### src/rtl/tpsram_pkg.sv
// Shared types and helpers for the parametrised two-port SRAM controller.
// Provides the state encoding, the byte width and a constant-safe clog2.
package tpsram_pkg;

    localparam int BYTE_W = 8;

    typedef enum logic [0:0] {
        ST_CLEAR = 1'b0,
        ST_RUN   = 1'b1
    } state_t;

    function automatic int clog2(input int n);
        int r;
        r = 0;
        while ((1 << r) < n) begin
            r = r + 1;
        end
        return r;
    endfunction

endpackage

### src/rtl/tpsram_core_mem.sv
// DEPTH x DATA_WIDTH storage array with a byte-enable write port and a
// registered read port that returns the word as it was before a same-edge write.
module tpsram_core_mem
    import tpsram_pkg::*;
#(
    parameter int DATA_WIDTH = 8,
    parameter int ADDR_WIDTH = 6,
    parameter int DEPTH      = 64
) (
    input  logic                       clk,
    input  logic                       we,
    input  logic [ADDR_WIDTH-1:0]      waddr,
    input  logic [DATA_WIDTH-1:0]      wdata,
    input  logic [DATA_WIDTH/8-1:0]    wbe,
    input  logic                       re,
    input  logic [ADDR_WIDTH-1:0]      raddr,
    output logic [DATA_WIDTH-1:0]      rdata
);

    localparam int NB = DATA_WIDTH / BYTE_W;

    logic [DATA_WIDTH-1:0] mem [DEPTH];
    logic [DATA_WIDTH-1:0] rdata_q;
    logic [DATA_WIDTH-1:0] rdata_d;

    always_comb begin
        rdata_d = rdata_q;
        if (re) begin
            rdata_d = mem[raddr];
        end
    end

    // NOTE: the array has no reset; clearing is done by the controller's sweep
    // so the storage can map onto plain SRAM macros. Non-blocking writes keep a
    // same-edge read returning the old word.
    always_ff @(posedge clk) begin
        if (we) begin
            for (int i = 0; i < NB; i++) begin
                if (wbe[i]) begin
                    mem[waddr][i*BYTE_W +: BYTE_W] <= wdata[i*BYTE_W +: BYTE_W];
                end
            end
        end
        rdata_q <= rdata_d;
    end

    assign rdata = rdata_q;

endmodule

### src/rtl/tpsram_pipe_ctrl.sv
// Two-port SRAM controller: post-reset clear sweep, byte-enable writes,
// write-to-read forwarding, optional output pipeline stage and valid tracking.
module tpsram_pipe_ctrl
    import tpsram_pkg::*;
#(
    parameter int DATA_WIDTH     = 8,
    parameter int ADDR_WIDTH     = 6,
    parameter int DEPTH          = 64,
    parameter int RD_PIPE        = 0,
    parameter int FWD_EN         = 1,
    parameter int CLEAR_ON_RESET = 1
) (
    input  logic                    CLK,
    input  logic                    SRST,
    input  logic                    WEN,
    input  logic [ADDR_WIDTH-1:0]   WADDR,
    input  logic [DATA_WIDTH-1:0]   WD,
    input  logic [DATA_WIDTH/8-1:0] WBE,
    input  logic                    REN,
    input  logic [ADDR_WIDTH-1:0]   RADDR,
    output logic [DATA_WIDTH-1:0]   RD,
    output logic                    RD_VALID,
    output logic                    BUSY
);

    localparam int NB    = DATA_WIDTH / BYTE_W;
    localparam int CNT_W = (DEPTH > 1) ? clog2(DEPTH) : 1;
    localparam logic [ADDR_WIDTH:0] DEPTH_A  = (ADDR_WIDTH+1)'(DEPTH);
    localparam logic [CNT_W-1:0]    CNT_LAST = CNT_W'(DEPTH - 1);

    state_t                  state_q, state_d;
    logic [CNT_W-1:0]        cnt_q, cnt_d;
    logic                    wr_ok, rd_ok, wr_in_range, rd_in_range;
    logic                    mem_we, mem_re;
    logic [ADDR_WIDTH-1:0]   mem_waddr;
    logic [DATA_WIDTH-1:0]   mem_wdata, mem_rdata;
    logic [NB-1:0]           mem_wbe;
    logic                    vld0_q, vld0_d, zero0_q, zero0_d;
    logic [NB-1:0]           fwd_be_q, fwd_be_d;
    logic [DATA_WIDTH-1:0]   fwd_wd_q, fwd_wd_d;
    logic [DATA_WIDTH-1:0]   rd0;
    logic [DATA_WIDTH-1:0]   rd1_q, rd1_d;
    logic                    vld1_q, vld1_d;

    always_comb begin
        wr_in_range = {1'b0, WADDR} < DEPTH_A;
        rd_in_range = {1'b0, RADDR} < DEPTH_A;
        wr_ok       = !SRST && (state_q == ST_RUN) && WEN && wr_in_range;
        rd_ok       = !SRST && (state_q == ST_RUN) && REN;
        mem_re      = rd_ok && rd_in_range;
    end

    // Write port is owned by the sweep while clearing, by the user otherwise.
    always_comb begin
        state_d   = state_q;
        cnt_d     = cnt_q;
        mem_we    = wr_ok;
        mem_waddr = WADDR;
        mem_wdata = WD;
        mem_wbe   = WBE;
        if (!SRST && (state_q == ST_CLEAR)) begin
            mem_we    = 1'b1;
            mem_waddr = ADDR_WIDTH'(cnt_q);
            mem_wdata = '0;
            mem_wbe   = '1;
            cnt_d     = cnt_q + CNT_W'(1);
            if (cnt_q == CNT_LAST) begin
                state_d = ST_RUN;
                cnt_d   = '0;
            end
        end
    end

    // Side information for the word arriving from the core next cycle.
    always_comb begin
        vld0_d   = rd_ok;
        zero0_d  = zero0_q;
        fwd_be_d = fwd_be_q;
        fwd_wd_d = fwd_wd_q;
        if (rd_ok) begin
            zero0_d  = !rd_in_range;
            fwd_wd_d = WD;
            fwd_be_d = ((FWD_EN != 0) && wr_ok && (WADDR == RADDR)) ? WBE : '0;
        end
    end

    always_comb begin
        for (int i = 0; i < NB; i++) begin
            rd0[i*BYTE_W +: BYTE_W] = fwd_be_q[i] ? fwd_wd_q[i*BYTE_W +: BYTE_W]
                                                  : mem_rdata[i*BYTE_W +: BYTE_W];
        end
        if (zero0_q) begin
            rd0 = '0;
        end
        vld1_d = vld0_q;
        rd1_d  = vld0_q ? rd0 : rd1_q;
    end

    always_ff @(posedge CLK) begin
        if (SRST) begin
            state_q  <= (CLEAR_ON_RESET != 0) ? ST_CLEAR : ST_RUN;
            cnt_q    <= '0;
            vld0_q   <= 1'b0;
            zero0_q  <= 1'b1;
            fwd_be_q <= '0;
            vld1_q   <= 1'b0;
            rd1_q    <= '0;
        end else begin
            state_q  <= state_d;
            cnt_q    <= cnt_d;
            vld0_q   <= vld0_d;
            zero0_q  <= zero0_d;
            fwd_be_q <= fwd_be_d;
            fwd_wd_q <= fwd_wd_d;
            vld1_q   <= vld1_d;
            rd1_q    <= rd1_d;
        end
    end

    tpsram_core_mem #(
        .DATA_WIDTH (DATA_WIDTH),
        .ADDR_WIDTH (ADDR_WIDTH),
        .DEPTH      (DEPTH)
    ) u_mem (
        .clk   (CLK),
        .we    (mem_we),
        .waddr (mem_waddr),
        .wdata (mem_wdata),
        .wbe   (mem_wbe),
        .re    (mem_re),
        .raddr (RADDR),
        .rdata (mem_rdata)
    );

    assign RD       = (RD_PIPE != 0) ? rd1_q  : rd0;
    assign RD_VALID = (RD_PIPE != 0) ? vld1_q : vld0_q;
    assign BUSY     = (state_q == ST_CLEAR);

endmodule

### config.mk
export PLATFORM = ihp-sg13g2
export DESIGN_NAME = tpsram_pipe_ctrl
export DESIGN_NICKNAME = d
export VERILOG_FILES = /design/src/rtl/tpsram_pkg.sv /design/src/rtl/tpsram_core_mem.sv /design/src/rtl/tpsram_pipe_ctrl.sv
export SDC_FILE = /design/constraint.sdc
export NUM_CORES = 1
export LEC_CHECK = 0
export BUFFER_PORTS_ARGS = -buffer_cell sg13g2_buf_2
export CAP_MARGIN = 15
export CORE_MARGIN = 17
export CORE_UTILIZATION = 35
export CTS_CLUSTER_SIZE = 6
export DETAILED_ROUTE_END_ITERATION = 16
export HOLD_SLACK_MARGIN = 0.05
export MAX_ROUTING_LAYER = Metal4
export PLACE_DENSITY = 0.58
export SETUP_SLACK_MARGIN = 0.3
export SLEW_MARGIN = 20
export SYNTH_ARGS = -nofsm -noshare
export SYNTH_HDL_FRONTEND = slang
export SYNTH_SLANG_ARGS = --single-unit
### constraint.sdc
create_clock -name CLK -period 1.7 [get_ports CLK]
set_input_delay 0.17 -clock CLK [delete_from_list [all_inputs] [get_ports CLK]]
set_output_delay 0.17 -clock CLK [all_outputs]
set_load 0.02 [all_outputs]
### ihp-sg13g2_excerpts/config.mk
# From ihp-sg13g2/config.mk (excerpt)
# The design's config.mk overrides what is set with ?=.
export DONT_USE_CELLS += \
sg13g2_lgcp_1 \
sg13g2_sighold \
sg13g2_slgcp_1 \
sg13g2_dfrbp_2
export IO_PLACER_V ?= Metal2
export IO_PLACER_H ?= Metal3
export MIN_ROUTING_LAYER    ?= Metal2
export MAX_ROUTING_LAYER    ?= Metal5
### ihp-sg13g2_excerpts/tech.lef
# From ihp-sg13g2/lef/sg13g2_tech.lef (excerpt)
LAYER Metal2
  TYPE ROUTING ;
  DIRECTION VERTICAL ;
  PITCH 0.48 ;
  WIDTH 0.20 ;
END Metal2
LAYER Metal3
  TYPE ROUTING ;
  DIRECTION HORIZONTAL ;
  PITCH 0.42 ;
  WIDTH 0.20 ;
END Metal3
LAYER Metal4
  TYPE ROUTING ;
  DIRECTION VERTICAL ;
  PITCH 0.48 ;
  WIDTH 0.20 ;
END Metal4
LAYER Metal5
  TYPE ROUTING ;
  DIRECTION HORIZONTAL ;
  PITCH 0.42 ;
  WIDTH 0.20 ;
END Metal5
# From ihp-sg13g2/lef/sg13g2_stdcell.lef (excerpt)
SITE CoreSite
  CLASS CORE ;
  SIZE 0.48 BY 3.78 ;
END CoreSite
### ihp-sg13g2_excerpts/setRC.tcl
# From ihp-sg13g2/setRC.tcl (excerpt)
# kohm/um and pF/um, for estimates until the routed wires are extracted.
set_layer_rc -layer Metal2 -resistance 2.53519E-03 -capacitance 1.69121E-04
set_layer_rc -layer Metal3 -resistance 1.54329E-03 -capacitance 1.82832E-04
set_layer_rc -layer Metal4 -resistance 6.31424E-04 -capacitance 1.66454E-04
set_layer_rc -layer Metal5 -resistance 6.84051E-04 -capacitance 8.57431E-05
set_wire_rc -signal -resistance 2.07259E-03 -capacitance 1.73072E-04
set_wire_rc -clock -resistance 2.48603E-03 -capacitance 1.44812E-04
### ihp-sg13g2_excerpts/cells.lib
/* Parts of the Liberty data used for synthesis and timing (excerpt, values as in the source).
   Cells: for some kinds of gate, the type with the most instances after synthesis (run 1). It also
   covers part of the worst setup path after layout (run 1). Delay tables are given for some arcs of
   that path, cut to the rows and columns near its slews and loads. Of an arc's conditions, only
   those that set its delay on the path are kept. Other cells, attributes and tables are omitted. */
/* ihp-sg13g2/lib/sg13g2_stdcell_typ_1p20V_25C.lib */
library (sg13g2_stdcell_typ_1p20V_25C) {
  delay_model : table_lookup;
  capacitive_load_unit (1,pf);
  leakage_power_unit : "1pW";
  time_unit : "1ns";
  voltage_unit : "1V";
  nom_temperature : 25;
  nom_voltage : 1.2;
  operating_conditions (sg13g2_stdcell_typ_1p20V_25C) {
    process : 1;
    temperature : 25;
    voltage : 1.2;
  }
  lu_table_template (TIMING_DELAY_7x7ds1) {
    variable_1 : input_net_transition;
    variable_2 : total_output_net_capacitance;
  }
  cell (sg13g2_and2_2) {
    area : 10.8864;
    pin (X) {
      direction : "output";
      function : "(A*B)";
      timing () {
        related_pin : "A";
        timing_sense : positive_unate;
        timing_type : combinational;
        cell_fall (TIMING_DELAY_7x7ds1) {
          index_1 ("0.0186, 0.0966, 0.174");
          index_2 ("0.001, 0.0468, 0.078");
          values ( \
            "0.0697202, 0.133796, 0.169138", \
            "0.107872, 0.173003, 0.208541", \
            "0.134047, 0.201221, 0.236696" \
          );
        }
      }
    }
    pin (A) {
      direction : "input";
      capacitance : 0.00253864;
    }
    pin (B) {
      direction : "input";
      capacitance : 0.00255322;
    }
  }
  cell (sg13g2_buf_8) {
    area : 23.5872;
    cell_leakage_power : 692.69;
    pin (X) {
      direction : "output";
      function : "A";
    }
    pin (A) {
      direction : "input";
      capacitance : 0.00856578;
    }
  }
  cell (sg13g2_dfrbpq_1) {
    area : 48.9888;
    cell_leakage_power : 510.516;
    pin (Q) {
      direction : "output";
      function : "IQ";
    }
    pin (CLK) {
      direction : "input";
      capacitance : 0.00276968;
    }
    pin (D) {
      direction : "input";
      capacitance : 0.00141962;
    }
    pin (RESET_B) {
      direction : "input";
      capacitance : 0.00508666;
    }
    ff (IQ,IQN) {
      clear : "RESET_B'";
      clocked_on : "CLK";
      next_state : "D";
    }
  }
  cell (sg13g2_dfrbpq_2) {
    area : 50.8032;
    pin (Q) {
      direction : "output";
      function : "IQ";
      timing () {
        related_pin : "CLK";
        timing_sense : non_unate;
        timing_type : rising_edge;
        cell_fall (TIMING_DELAY_7x7ds1) {
          index_1 ("0.0186, 0.0966");
          index_2 ("0.001, 0.0468");
          values ( \
            "0.166796, 0.229169", \
            "0.204373, 0.266674" \
          );
        }
      }
    }
    pin (CLK) {
      direction : "input";
      capacitance : 0.00277906;
    }
    pin (D) {
      direction : "input";
      capacitance : 0.00142328;
    }
    pin (RESET_B) {
      direction : "input";
      capacitance : 0.00513072;
    }
    ff (IQ,IQN) {
      clear : "RESET_B'";
      clocked_on : "CLK";
      next_state : "D";
    }
  }
  cell (sg13g2_mux2_1) {
    area : 18.144;
    cell_leakage_power : 246.339;
    pin (X) {
      direction : "output";
      function : "(!S*A0)+(S*A1)";
      timing () {
        related_pin : "S";
        timing_sense : negative_unate;
        timing_type : combinational;
        when : "(A0 * !A1)";
        cell_rise (TIMING_DELAY_7x7ds1) {
          index_1 ("0.0966, 0.174, 0.3294");
          index_2 ("0.001, 0.0234");
          values ( \
            "0.148863, 0.218209", \
            "0.169573, 0.238893", \
            "0.198968, 0.268352" \
          );
        }
      }
    }
    pin (A0) {
      direction : "input";
      capacitance : 0.00278055;
    }
    pin (A1) {
      direction : "input";
      capacitance : 0.00288461;
    }
    pin (S) {
      direction : "input";
      capacitance : 0.00505031;
    }
  }
  cell (sg13g2_nand2_2) {
    area : 10.8864;
    pin (Y) {
      direction : "output";
      function : "!(A*B)";
      timing () {
        related_pin : "B";
        timing_sense : negative_unate;
        timing_type : combinational;
        cell_fall (TIMING_DELAY_7x7ds1) {
          index_1 ("0.0186, 0.0966");
          index_2 ("0.001, 0.0468, 0.078, 0.1296");
          values ( \
            "0.0335398, 0.133185, 0.199677, 0.309473", \
            "0.0573555, 0.170153, 0.237361, 0.347459" \
          );
        }
      }
    }
    pin (A) {
      direction : "input";
      capacitance : 0.00559162;
    }
    pin (B) {
      direction : "input";
      capacitance : 0.00571313;
    }
  }
  cell (sg13g2_nor2_2) {
    area : 10.8864;
    pin (Y) {
      direction : "output";
      function : "!(A+B)";
      timing () {
        related_pin : "B";
        timing_sense : negative_unate;
        timing_type : combinational;
        cell_rise (TIMING_DELAY_7x7ds1) {
          index_1 ("0.0186, 0.0966, 0.174");
          index_2 ("0.0234, 0.039, 0.0648");
          values ( \
            "0.0993172, 0.144975, 0.219761", \
            "0.133242, 0.179925, 0.255235", \
            "0.161613, 0.212425, 0.289809" \
          );
        }
      }
    }
    pin (A) {
      direction : "input";
      capacitance : 0.00580332;
    }
    pin (B) {
      direction : "input";
      capacitance : 0.00560432;
    }
  }
}
==> After elaboration in Yosys (flattened, before gate mapping) <==
Memory sizes are Yosys's and may differ from the RTL's. A register that Yosys moved wholly into a read port is not among the register bits.
Cells that the tools add are included.
{ "totals": {"memories": 1, "reg_bits": 18, "mem_bits_rw": 512, "wordCells": 31} }
{ "memory_table": {"columns": ["name", "depth", "word_bits", "read_ports", "rd_clocked_by_memory_dff", "write_ports", "line", "rtl"], "rows": [
  ["u_mem.mem", 64, 8, 1, 1, 1, "tpsram_core_mem.sv:22", "logic [DATA_WIDTH-1:0] mem [DEPTH];"]
]} }
{ "op_classes": {"eq_ne": 2, "addsub": 1, "mux": 11, "bitwise": 2, "reduce_logical": 8} }
{ "op_table": {"columns": ["op", "count"], "rows": [
  ["8-bit two-way mux", 3],
  ["6-bit two-way mux", 2],
  ["6-bit by 1-bit adder with 6-bit output (second input constant)", 1],
  ["6-bit == test", 1],
  ["6-bit == test (second input constant)", 1],
  ["1-bit two-way mux", 6],
  ["1-bit logical AND", 5],
  ["2-bit AND reduction", 2],
  ["1-bit NOT", 2],
  ["1-bit zero test", 1]
]} }

==> Longest topological paths before layout <==
Gate-level depths: netlist (run 1).
{ "logic_depth": {"depth_word": 6, "depth_mapped": 11, "mapped_depth_nobuf": 6} }

==> Modules after synthesis <==
A second synthesis (run 1) with hierarchy kept.
{ "hier_totals": {"cells_unflattened": 1729, "area_unflattened_um2": 47417.4} }
{ "by_module_without_submodules": {"columns": ["mod", "seq_area_each_um2", "cells_each", "area_each_um2", "instances"], "rows": [
  ["tpsram_core_mem", 25474.2, 1615, 45512.3, 1],
  ["tpsram_pipe_ctrl", 881.8, 114, 1905.1, 1]
]} }

==> Worst setup path before layout (run 1) <==
Ideal clock, no wire load.
{ "synth_timing": {"path_type": "input to register", "startpoint": "input port SRST", "endpoint": "memory u_mem.mem[15][0]", "t_arrival_ns": 1.185, "slack_ns": 0.393, "stages": 11, "path_cell_list": "buf_8 -> or2_1 -> buf_8 -> and2_2 -> a21o_1 -> buf_4 -> nor2_2 -> buf_8 -> and2_2 -> buf_8 -> mux2_1"} }
{ "synth_between": {"elab_chain_cells": 6} }
{ "synth_rtl": {"columns": ["element", "line", "rtl"], "rows": [
  ["start, declared", "tpsram_pipe_ctrl.sv:14", "input logic SRST,"],
  ["1-bit zero test *", "tpsram_pipe_ctrl.sv:48, tpsram_pipe_ctrl.sv:61", null],
  ["1-bit logical AND (on tied branches)", "tpsram_pipe_ctrl.sv:61, tpsram_pipe_ctrl.sv:48", null],
  ["1-bit two-way mux or 1-bit logical AND (tied branches)", "tpsram_pipe_ctrl.sv:61, tpsram_pipe_ctrl.sv:48", null],
  ["1-bit two-way mux (on tied branches)", "tpsram_core_mem.sv:39, tpsram_pipe_ctrl.sv:61", null],
  ["1-bit two-way mux", "tpsram_core_mem.sv:37", "if (we) begin"],
  ["1-bit two-way mux (not written as such)", "tpsram_core_mem.sv:40", "mem[waddr][i*BYTE_W +: BYTE_W] <= wdata[i*BYTE_W +: BYTE_W];"],
  ["end, declared", "tpsram_core_mem.sv:22", null]
]} }
Mark *: on every way between the ends. The rest lies on a longest branch, timed or not.

==> Worst setup path after layout (run 1) <==
{ "layout_timing": {"startpoint": "register state_q", "endpoint": "memory u_mem.mem[60][2]"} }
{ "layout_between": {"elab_chain_cells": 6} }
{ "layout_rtl": {"columns": ["element", "line", "rtl"], "rows": [
  ["start, declared", "tpsram_pipe_ctrl.sv:31", "state_t state_q, state_d;"],
  ["start signal, assigned", "tpsram_pipe_ctrl.sv:101", "state_q <= (CLEAR_ON_RESET != 0) ? ST_CLEAR : ST_RUN;"],
  ["start signal, assigned", "tpsram_pipe_ctrl.sv:109", "state_q <= state_d;"],
  ["1-bit NOT", "tpsram_pipe_ctrl.sv:61", "if (!SRST && (state_q == ST_CLEAR)) begin"],
  ["1-bit logical AND", "tpsram_pipe_ctrl.sv:61", null],
  ["1-bit two-way mux", "tpsram_pipe_ctrl.sv:61", null],
  ["1-bit two-way mux", "tpsram_core_mem.sv:39", "if (wbe[i]) begin"],
  ["1-bit two-way mux", "tpsram_core_mem.sv:37", null],
  ["1-bit two-way mux (not written as such)", "tpsram_core_mem.sv:40", null]
]} }
Parallel ways exist; a longest one is shown, timed or not.

==> Cells and area after synthesis (run 1), for the excerpt's cell types <==
{ "synth_cells_by_type": {"columns": ["lib_cell", "count", "total_area_um2"], "rows": [
  ["mux2_1", 545, 9888.5],
  ["dfrbpq_1", 538, 26356.0],
  ["buf_8", 71, 1674.7],
  ["nand2_2", 44, 479.0],
  ["nor2_2", 7, 76.2],
  ["and2_2", 3, 32.7],
  ["other types (32)", 563, 9139.0],
  ["all cells", 1771, 47646.0]
]} }

==> Worst setup path after layout (run 1), arc by arc <==
Extracted parasitics: loads include the wires, and delays are computed at the effective capacitance, not at the whole load.
{ "layout_path_start": {"path_type": "register to register", "launch_clk_at_ns": 0.3441} }
{ "layout_arcs": {"columns": ["lib_cell", "arc", "edges", "input_wire_delay_ns", "input_slew_ns", "load_pF", "arc_delay_ns", "out_arrival_ns"], "rows": [
  ["dfrbpq_2", "CLK->Q", "rise->fall", 0.0000, 0.0227, 0.0288, 0.2064, 0.5505],
  ["nor2_2", "A->Y", "fall->rise", 0.0005, 0.0566, 0.0300, 0.1402, 0.6913],
  ["buf_8", "A->X", "rise->rise", 0.0004, 0.1378, 0.0412, 0.1228, 0.8144],
  ["nand3_1", "C->Y", "rise->fall", 0.0007, 0.0376, 0.0057, 0.0920, 0.9071],
  ["and2_2", "A->X", "fall->fall", 0.0001, 0.0916, 0.0181, 0.1296, 1.0367],
  ["nor2_2", "B->Y", "fall->rise", 0.0003, 0.0430, 0.0265, 0.1189, 1.1559],
  ["buf_8", "A->X", "rise->rise", 0.0001, 0.1252, 0.0364, 0.1167, 1.2727],
  ["nand2_2", "B->Y", "rise->fall", 0.0009, 0.0351, 0.0629, 0.1747, 1.4483],
  ["mux2_1", "S->X", "fall->rise", 0.0008, 0.1921, 0.0032, 0.1797, 1.6288]
]} }
{ "layout_capture": {"t_arrival_ns": 1.6288, "t_required_ns": 1.9320, "slack_ns": 0.3031} }

==> results_dict.tcl, run 1 <==
set metrics [dict create \
    status "finished, violations left" \
    violations "max-fanout violations" \
    wl_metal2_mm 49.6 \
    grt_pass1_wl_mm 139 \
    yosysWarnings 1 \
    r2r_end "u_mem.mem[60][2]" \
    tns_ns 0 \
    dr_wl_metal3_mm 42.5 \
    fp.dieH_um 403 \
    period_needed_ns 1.40 \
    finish.utilization 0.437 \
    cp-start-kind "flop" \
    synth_xor_area_frac 0.00335 \
    slew_viol_final 0 \
    antenna_found_initial 0 \
    rrSetupSlack_ns 0.30 \
    n_antenna_cell 0 \
    cp_slowest_cell "dfrbpq_2" \
    area_growth_syn_to_layout_pct 23.9 \
    crit_required_ns 1.93 \
    slew_headroom 0.868 \
    overflow 0 \
    vias 15600 \
    grt_start_max_net_pins 17 \
    gp_congestion 0.555 \
    cp_data_arrival_time_ns 1.63 \
    critical_path.cell_chain "nor2_2 > buf_8 > nand3_1 > and2_2 > nor2_2 > buf_8 > nand2_2 > mux2_1" \
    drc_errors 0 \
    synth.most_common_cell "mux2_1" \
    vdd_drop_max_v 0.00789 \
    synth_flop_cell "dfrbpq_1" \
    worst_setup_path_end_kind "flop" \
    die_area_um2 162000 \
    ys_ff_latch 538 \
    tightestPinTransition_ns 0.332 \
    synth_comb_area_leader "multiplexers" \
    dr.pass1.iters 5 \
    cts-root-buf "buf_16" \
    maxCapViolCount 0 \
    setup_violations 0 \
    start_util 0.353 \
    cts_buffers 107 \
    critical_path_class "reg2reg" \
    antenna_left 0 \
    finalNetCount 2628 \
    total_leakage_power_nw 5240 \
    r2r-start "state_q" \
    synthMuxAreaShare 0.313 \
    clk_pin_slew_ns 0.02 \
    grt_pass1_vias 17300 \
    min_from "SRST" \
    wl_metal4_mm 2.03 \
    place_area_um2 51500 \
    ys_top_cells_by_area "dfrbpq_1, mux2_1, mux4_1" \
    yosysTopAreaCell "dfrbpq_1" \
    r2r_cells 8 \
    die-width_um 403 \
    slowest_delay_ns 0.21 \
    hold_path.class "in2reg" \
    final_cell_area_um2 59000 \
    drive_gt1_frac 0.172 \
    clk_latency_ns 0.35 \
    drt_iter0_markers 673 \
    fillers 7523 \
    syn_inst 1771 \
    wire_per_inst_um 36.1 \
    yosysSeqAreaShare 0.553 \
    grt_setup_unrepaired "yes" \
    path_max_fanout 8 \
    skew_ns 0.0200 \
    grt_use_total 0.104 \
    core.rowCount 97 \
    final-hold-violation-count 0 \
    viasPerCell 5.99 \
    cts.sinks 538 \
    yosys-top-cells-count "mux2_1, dfrbpq_1, mux4_1" \
    avgSynthCellArea_um2 26.9 \
    p_per_area_nw_per_um2 593 \
    fin_crit_sh 0.822 \
    taps 0 \
    synth_cell_types 38 \
    worst_hold_path.endpoint "zero0_q" \
    synthSimpleGateAreaFrac 0.0513 \
    dpl.hpwl_mm 68.8 \
    io_buffers 34 \
    htreeDepth 4 \
    core_um2 135000 \
    clock_path_buffers 3 \
    synth_top_area_share 0.553 \
    hold_depth 4 \
    synth-compound-area-share 0.0132 \
    syn_area_um2 47600 \
    io_pins 35 \
    drv_fanout 1 \
    routed_wl_mm 94.1 \
    fmax_mhz 716 \
    tritoncts "built" \
]
-- metrics by stage --
stage | total power, mW | instances | hold WS [ns] | worst slack [ns]
2_1_floorplan | 20.5 | 2308 | 0.284 | 0.393
3_3_place_gp | 21.1 | 2382 | 0.307 | -0.0635
3_5_place_dp | 21.1 | 2382 | 0.310 | -0.0281
4_1_cts | 35.1 | 2584 | 0.0823 | 0.301
5_1_grt | 35.9 | 2608 | 0.116 | 0.237
6_report | 35.0 | 2608 | 0.159 | 0.303
-- cells in the final DEF, fill, tap and decap left out, types with 9 or more instances in the layout --
cell	instances
nor2_1	40
nor2b_1	11
dfrbpq_1	537
tiehi	538
a21oi_1	23
o21ai_1	21
nand2_2	52
buf_8	114
and2_2	16
mux2_1	545
buf_2	88
nand2_1	32
nand3_1	25
buf_1	139
and2_1	10
nor3_1	13
mux4_1	132
buf_4	37
buf_16	115
nand2b_1	27
dlygate4sd3_1	12
nand4_1	9
-- critical path, delay by kind of cell, from the launching register on --
kind	cells	cell delay [ns]
flip-flops	1	0.21
buffers and inverters	2	0.24
AND/OR/NAND/NOR	5	0.65
multiplexers	1	0.18
-- sequential cells by signal (all words and copies together), names as in the netlist --
name         cells
u_mem.mem      512
fwd_be_q         1
RD_VALID         1
cnt_q            6
u_mem.rdata      8
zero0_q          1
state_q          1
fwd_wd_q         8
-- worst max-delay path by stage --
| stage | from | endpoint | slack (ns) |
|---|---|---|---|
| finish | state_q | u_mem.mem[60][2] | 0.30 |
| detailed placement | RADDR[1] | u_mem.rdata[2] | -0.03 |
| floorplan | SRST | u_mem.mem[15][0] | 0.39 |
| CTS | state_q | u_mem.mem[15][1] | 0.30 |
| global placement | RADDR[1] | u_mem.rdata[3] | -0.06 |
| global route | state_q | u_mem.mem[9][1] | 0.24 |
-- cells by family after synthesis --
group	Yosys count
buffers and inverters	214
muxes	677
DFF	538
xor gates and xnor gates	11
and+or+nand+nor	267
other	1
AOI/OAI and AO/OA	63
-- final cells by class --
| type | instances | area, um2 | area share |
|---|---|---|---|
| Multi-Input combinational cell | 1018 | 18300 | 0.309 |
| Clock buffer | 113 | 5130 | 0.0868 |
| Tie cell | 538 | 3900 | 0.0661 |
| Sequential cell | 538 | 26400 | 0.447 |
| Inverter | 8 | 50.8 | 0.000861 |
| Clock inverter | 1 | 7.26 | 0.000123 |
| Timing Repair Buffer | 392 | 5320 | 0.0901 |
-- power by group --
part / total [mW] / internal [mW] / switching (mW)
Combinational: 2.24 / 1.29 / 0.953
Sequential: 18.9 / 18.5 / 0.340
Clock: 13.9 / 9.62 / 4.27
Total: 35.0 / 29.5 / 5.56
-- what timing repair did --
| action | 4_1_cts | 5_1_grt |
|---|---|---|
| hold buffers | 12 | 0 |
| hold endpoints to repair | 13 | 0 |
| pin swaps | 36 | 13 |
| endpoints found under the setup margin | 515 | 387 |
| setup buffers | 76 | 24 |
| resized for setup | 40 | 56 |
| gates cloned | 0 | 0 |
-- per-layer routing --
metal,global-route usage,up-vias,share of wire
Metal1,-,8097,-
Metal2,0.179,7275,0.53
Metal3,0.126,242,0.45
Metal4,0.00247,0,0.022
Metal5,-,-,0
(Power assumes the default switching activity.)
==> run 2: changes to the inputs <==
Settings changed: PLACE_DENSITY 0.58 to 0.6.
Clock period 1.7 ns to 1.1 ns, I/O delays scaled along.
==> run 2 against run 1 <==
  * The flow finishes with violations (max-fanout violations, negative setup slack)
  * Register-to-register slack lost 0.56 ns
  * Cell count is 6.2% higher
  * Worst setup slack got worse by 0.56 ns
  * Core utilization up 2.4 points
  * Combinational power grew 70%
  * Sequential share of layout area fell by 2.3 points
==> results_dict.tcl, run 2 (synthesis gave the netlist of run 1 again) <==
set metrics [dict create \
    cts.sinks 538 \
    die_area_um2 162000 \
    clk_pin_slew_ns 0.02 \
    p_total_mw 54.5 \
    io_pins 35 \
    grt_start_max_net_pins 17 \
    place_area_um2 55900 \
    slew_viol_final 0 \
    layout_common_cells "mux2_1, tiehi, dfrbpq_1, buf_1, buf_8" \
    p_per_area_nw_per_um2 875 \
    grt_use_total 0.108 \
    drv_fanout 1 \
    cp_data_arrival_time_ns 1.57 \
    grt_setup_unrepaired "yes" \
    taps 0 \
    clk_latency_ns 0.34 \
    fin_ws_ns -0.252 \
    cts-root-buf "buf_16" \
    cp-start-kind "flop" \
    viasPerCell 5.77 \
    status "finished, violations left" \
    dpl.hpwl_mm 72.9 \
    vias 16000 \
    die-width_um 403 \
    wl_metal2_mm 50.0 \
    violations "max-fanout violations, negative setup slack" \
    tritoncts "built" \
    wl_metal4_mm 1.31 \
    drive_gt1_frac 0.208 \
    final_cell_area_um2 62300 \
    fp.dieH_um 403 \
    grt_pass1_wl_mm 144 \
    use_metal4 0.00183 \
    regMostFlops "u_mem.mem" \
    start_util 0.353 \
    period_needed_ns 1.35 \
    slew_headroom 0.911 \
    skew_ns 0.00721 \
    antenna_left 0 \
    setup_violations 521 \
    hold_path.class "in2reg" \
    finish.utilization 0.461 \
    largest_reg_flops 512 \
    clock_path_buffers 3 \
    area_growth_syn_to_layout_pct 30.8 \
    path_max_fanout 8 \
    whs_ns 0.142 \
    vdd_drop_max_v 0.00964 \
    final_common_cell "mux2_1" \
    final-hold-violation-count 0 \
    grt_most_used_layer "Metal2" \
    overflow 0 \
    tightestPinTransition_ns 0.223 \
    grt_util_metal3 0.136 \
    cts_buffers 107 \
    use_metal2 0.179 \
    htreeDepth 4 \
    io_buffers 34 \
    routed_wl_mm 96.9 \
    maxCapViolCount 0 \
    finalNetCount 2789 \
    crit_required_ns 1.32 \
    fin_crit_sh 1.23 \
    grt_pass1_vias 18000 \
    total_leakage_power_nw 5100 \
    drt_iter0_markers 674 \
    wire_per_inst_um 35.0 \
    antenna_found_initial 0 \
    gp_congestion 0.601 \
    dr.pass1.iters 4 \
    core_um2 135000 \
    core.rowCount 97 \
    dr_wl_metal3_mm 45.7 \
    drc_errors 0 \
    critical_path_class "reg2reg" \
    worst_setup_path_end_kind "flop" \
    fmax_mhz 740 \
    n_antenna_cell 0 \
    dp_slack_ns -0.540 \
]
-- run 2: worst paths after layout --
kind | start | endpoint | slack, ns | cells after the start
max | state_q | u_mem.mem[60][6] | -0.25 | 10
max reg2reg | state_q | u_mem.mem[60][6] | -0.25 | 10
min reg2reg | u_mem.mem[63][2] | u_mem.mem[63][2] | 0.31 | 1
min | SRST | fwd_be_q | 0.14 | 4
-- run 2: power breakdown --
group / internal [mW] / total, mW / switching (mW)
logic: 2.30 / 3.80 / 1.50
clock network: 14.9 / 21.5 / 6.62
registers: 28.7 / 29.2 / 0.558
total: 45.8 / 54.5 / 8.68
-- run 2: per-layer routing --
layer   vias up  share of wire
Metal5        -              0
Metal2     7390           0.52
Metal3      147           0.47
Metal4        0          0.014
Metal1     8432              -
-- run 2: critical path, stage by stage, from the launching register on --
cell and delay [ns]:
dfrbpq_2 0.20, or2_2 0.18, and2_2 0.10, buf_2 0.07, a21oi_2 0.12, nor2_2 0.08, buf_8 0.10, buf_1 0.08
nand2_2 0.04, buf_8 0.10, mux2_1 0.17
-- run 2: area by class of cell --
cell class / count / area, um2
clock buffer: 113 / 5130
clock inverter: 1 / 7.26
fill: 7389 / 72800
inverter: 8 / 50.8
multi-input combinational: 1018 / 18400
sequential: 538 / 26400
tie: 538 / 3900
timing repair buffer: 553 / 8430
-- run 2: timing repair --
item                                    in CTS  in global routing
setup buffers                               13                  7
endpoints found under the setup margin     545                546
hold endpoints to repair                     9                  0
hold buffers                                10                  0
resized for setup                          110                 30
pin swaps                                   46                 31
-- run 2: metrics by stage --
stage,instances,setup TNS (ns)
3_3_place_gp,2625,-140.29
2_1_floorplan,2308,-35.46
6_report,2769,-102.10
3_5_place_dp,2625,-146.06
4_1_cts,2762,-99.17
5_1_grt,2769,-141.41
==> run 3: changes to the inputs <==
Settings changed: CORE_UTILIZATION 35 to 56, PLACE_DENSITY 0.6 to 0.85.
==> run 3 against run 2 <==
  * Combinational power up 5%
  * Non-clock buffer count down 57
  * Via count up 19%
  * Core utilization up 28 points
  * Routed wire length up 22%
  * Clock power about the same
  * Count of clock-buffer cells in the layout unchanged
  * The flow still finishes with violations (max-fanout violations, negative setup slack)
  * Cell count down 2.1%
  * Global-route usage up 7.5 points
==> results_dict.tcl, run 3 (synthesis gave the netlist of run 1 again) <==
set metrics [dict create \
    status "finished, violations left" \
    violations "max-fanout violations, negative setup slack" \
    die_area_um2 106000 \
    r2r_cells 9 \
    final_cells 2712 \
    slew_viol_final 0 \
    final-hold-violation-count 0 \
    tritoncts "built" \
    cts_buffers 107 \
    dpl.cell_count 2545 \
    start_util 0.569 \
    grt_pass1_wl_mm 159 \
    final_cell_area_um2 61800 \
    vias 19100 \
    period_needed_ns 1.57 \
    rrSetupSlack_ns -0.47 \
    drt_iter0_markers 1834 \
    largest_reg_flops 512 \
    n_antenna_cell 0 \
    core_um2 83700 \
    grt_use_total 0.183 \
    dr_wl_metal3_mm 43.9 \
    drv_fanout 1 \
    routed_wl_mm 118 \
    grt_pass1_vias 18700 \
    r2r-start "state_q" \
    clk_pin_slew_ns 0.02 \
    place_area_um2 54800 \
    worst_setup_path_end_kind "flop" \
    p_int_mw 45.7 \
    final_common_cell "mux2_1" \
    min_from "WEN" \
    core.rowCount 76 \
    taps 0 \
    critical_path_class "reg2reg" \
    tightestPinTransition_ns 0.325 \
    gp_congestion 0.670 \
    regMostFlops "u_mem.mem" \
    fin_ws_ns -0.473 \
    path_max_fanout 7 \
    fin_crit_sh 1.43 \
    grt_start_max_net_pins 17 \
    total_leakage_power_nw 2040 \
    vdd_drop_max_v 0.0152 \
    fp.dieH_um 326 \
    skew_ns 0.0217 \
    p_per_area_nw_per_um2 893 \
    io_pins 35 \
    comb_power_share 0.072 \
    worst_hold_path.endpoint "fwd_be_q" \
    wl_metal4_mm 11.7 \
    slew_headroom 0.871 \
    dr.pass1.iters 6 \
    drive_gt1_frac 0.211 \
    wire_per_inst_um 43.7 \
    viasPerCell 7.04 \
    power_frac_seq 0.532 \
    die-width_um 326 \
    pwr-share-clk 0.396 \
    r2r_end "u_mem.mem[58][2]" \
    htreeDepth 4 \
    p_sw_mw 9.37 \
    clock_path_buffers 3 \
    fmax_mhz 636 \
    grt_setup_unrepaired "yes" \
    clk_latency_ns 0.35 \
    setup_violations 529 \
    dpl.hpwl_mm 69.9 \
    cts.sinks 538 \
    io_buffers 34 \
    finalNetCount 2732 \
    cp-start-kind "flop" \
    area_growth_syn_to_layout_pct 29.6 \
    overflow 0 \
    cp_data_arrival_time_ns 1.78 \
    antenna_found_initial 0 \
    antenna_left 0 \
    swShare 0.170 \
    crit_required_ns 1.31 \
    cts-root-buf "buf_16" \
    hold_depth 4 \
    drc_errors 0 \
    maxCapViolCount 0 \
    wl_metal2_mm 62.8 \
    routed.top_layer "Metal4" \
    hold_path.class "in2reg" \
    layout_common_cells "mux2_1, tiehi, dfrbpq_1, buf_8, buf_1" \
]
[run 3: cell types whose count changed in the layout (fill, tap and decap cells not counted), sizes merged]
| cell | change |
|---|---|
| buf | -56 |
| dlygate4sd3 | -1 |
[run 3: worst max path at each step]
stage / start / to / slack, ns / cells after the start
after global placement: RADDR[2] / u_mem.rdata[4] / -0.65 / 9
after CTS: state_q / u_mem.rdata[4] / -0.37 / 9
after global routing: state_q / u_mem.mem[26][1] / -0.55 / 9
final: state_q / u_mem.mem[58][2] / -0.47 / 9
after detailed placement: RADDR[1] / u_mem.rdata[0] / -0.77 / 10
after floorplan: state_q / u_mem.mem[43][0] / -0.15 / 11
[run 3: per-layer routing]
metal / global-route usage / vias to the layer above
Metal5: - / -
Metal4: 0.0180 / 0
Metal3: 0.184 / 1303
Metal2: 0.347 / 9449
Metal1: - / 8330
[run 3: critical path: stages (launching register included)]
cell and delay [ns]:
dfrbpq_2 0.22, buf_8 0.09, or2_2 0.17, nor3_1 0.15, or2_1 0.15, and2_2 0.19, buf_8 0.12, nand2_2 0.10
buf_8 0.11, mux2_1 0.14
[run 3: through the flow]
step	setup TNS (ns)	power [mW]	hold WS, ns	utilization	worst slack, ns
floorplan	-35.46	31.8	0.224	-	-0.149
global placement	-126.82	32.8	0.306	0.655	-0.652
detailed placement	-141.61	32.9	0.309	0.655	-0.766
CTS	-143.47	54.4	0.0548	0.731	-0.366
global route	-226.17	56.0	0.0629	0.738	-0.551
finish	-192.80	55.1	0.0986	0.738	-0.473
[run 3: power groups by stage]
stage,combinational [mW],sequential [mW],clock (mW)
5_1_grt,4.18,29.4,22.4
3_5_place_dp,3.52,29.4,0
2_1_floorplan,2.65,29.2,0
3_3_place_gp,3.43,29.3,0
6_report,3.98,29.3,21.8
4_1_cts,3.69,29.2,21.5
[run 3: repair_timing]
item	CTS	global route
gates resized for setup	117	55
endpoints found under the setup margin	545	546
setup buffers	27	17
hold endpoints to repair	9	0
pin swaps	45	39
hold buffers	9	0
cloned	0	0
[run 3: cell type report]
type                            count  area (um2)
Multi-Input combinational cell   1018       18400
Tie cell                          538        3900
Inverter                            8        50.8
Fill cell                        2754       21900
Clock inverter                      1        7.26
Clock buffer                      113        5130
Sequential cell                   538       26400
Timing Repair Buffer              496        7880
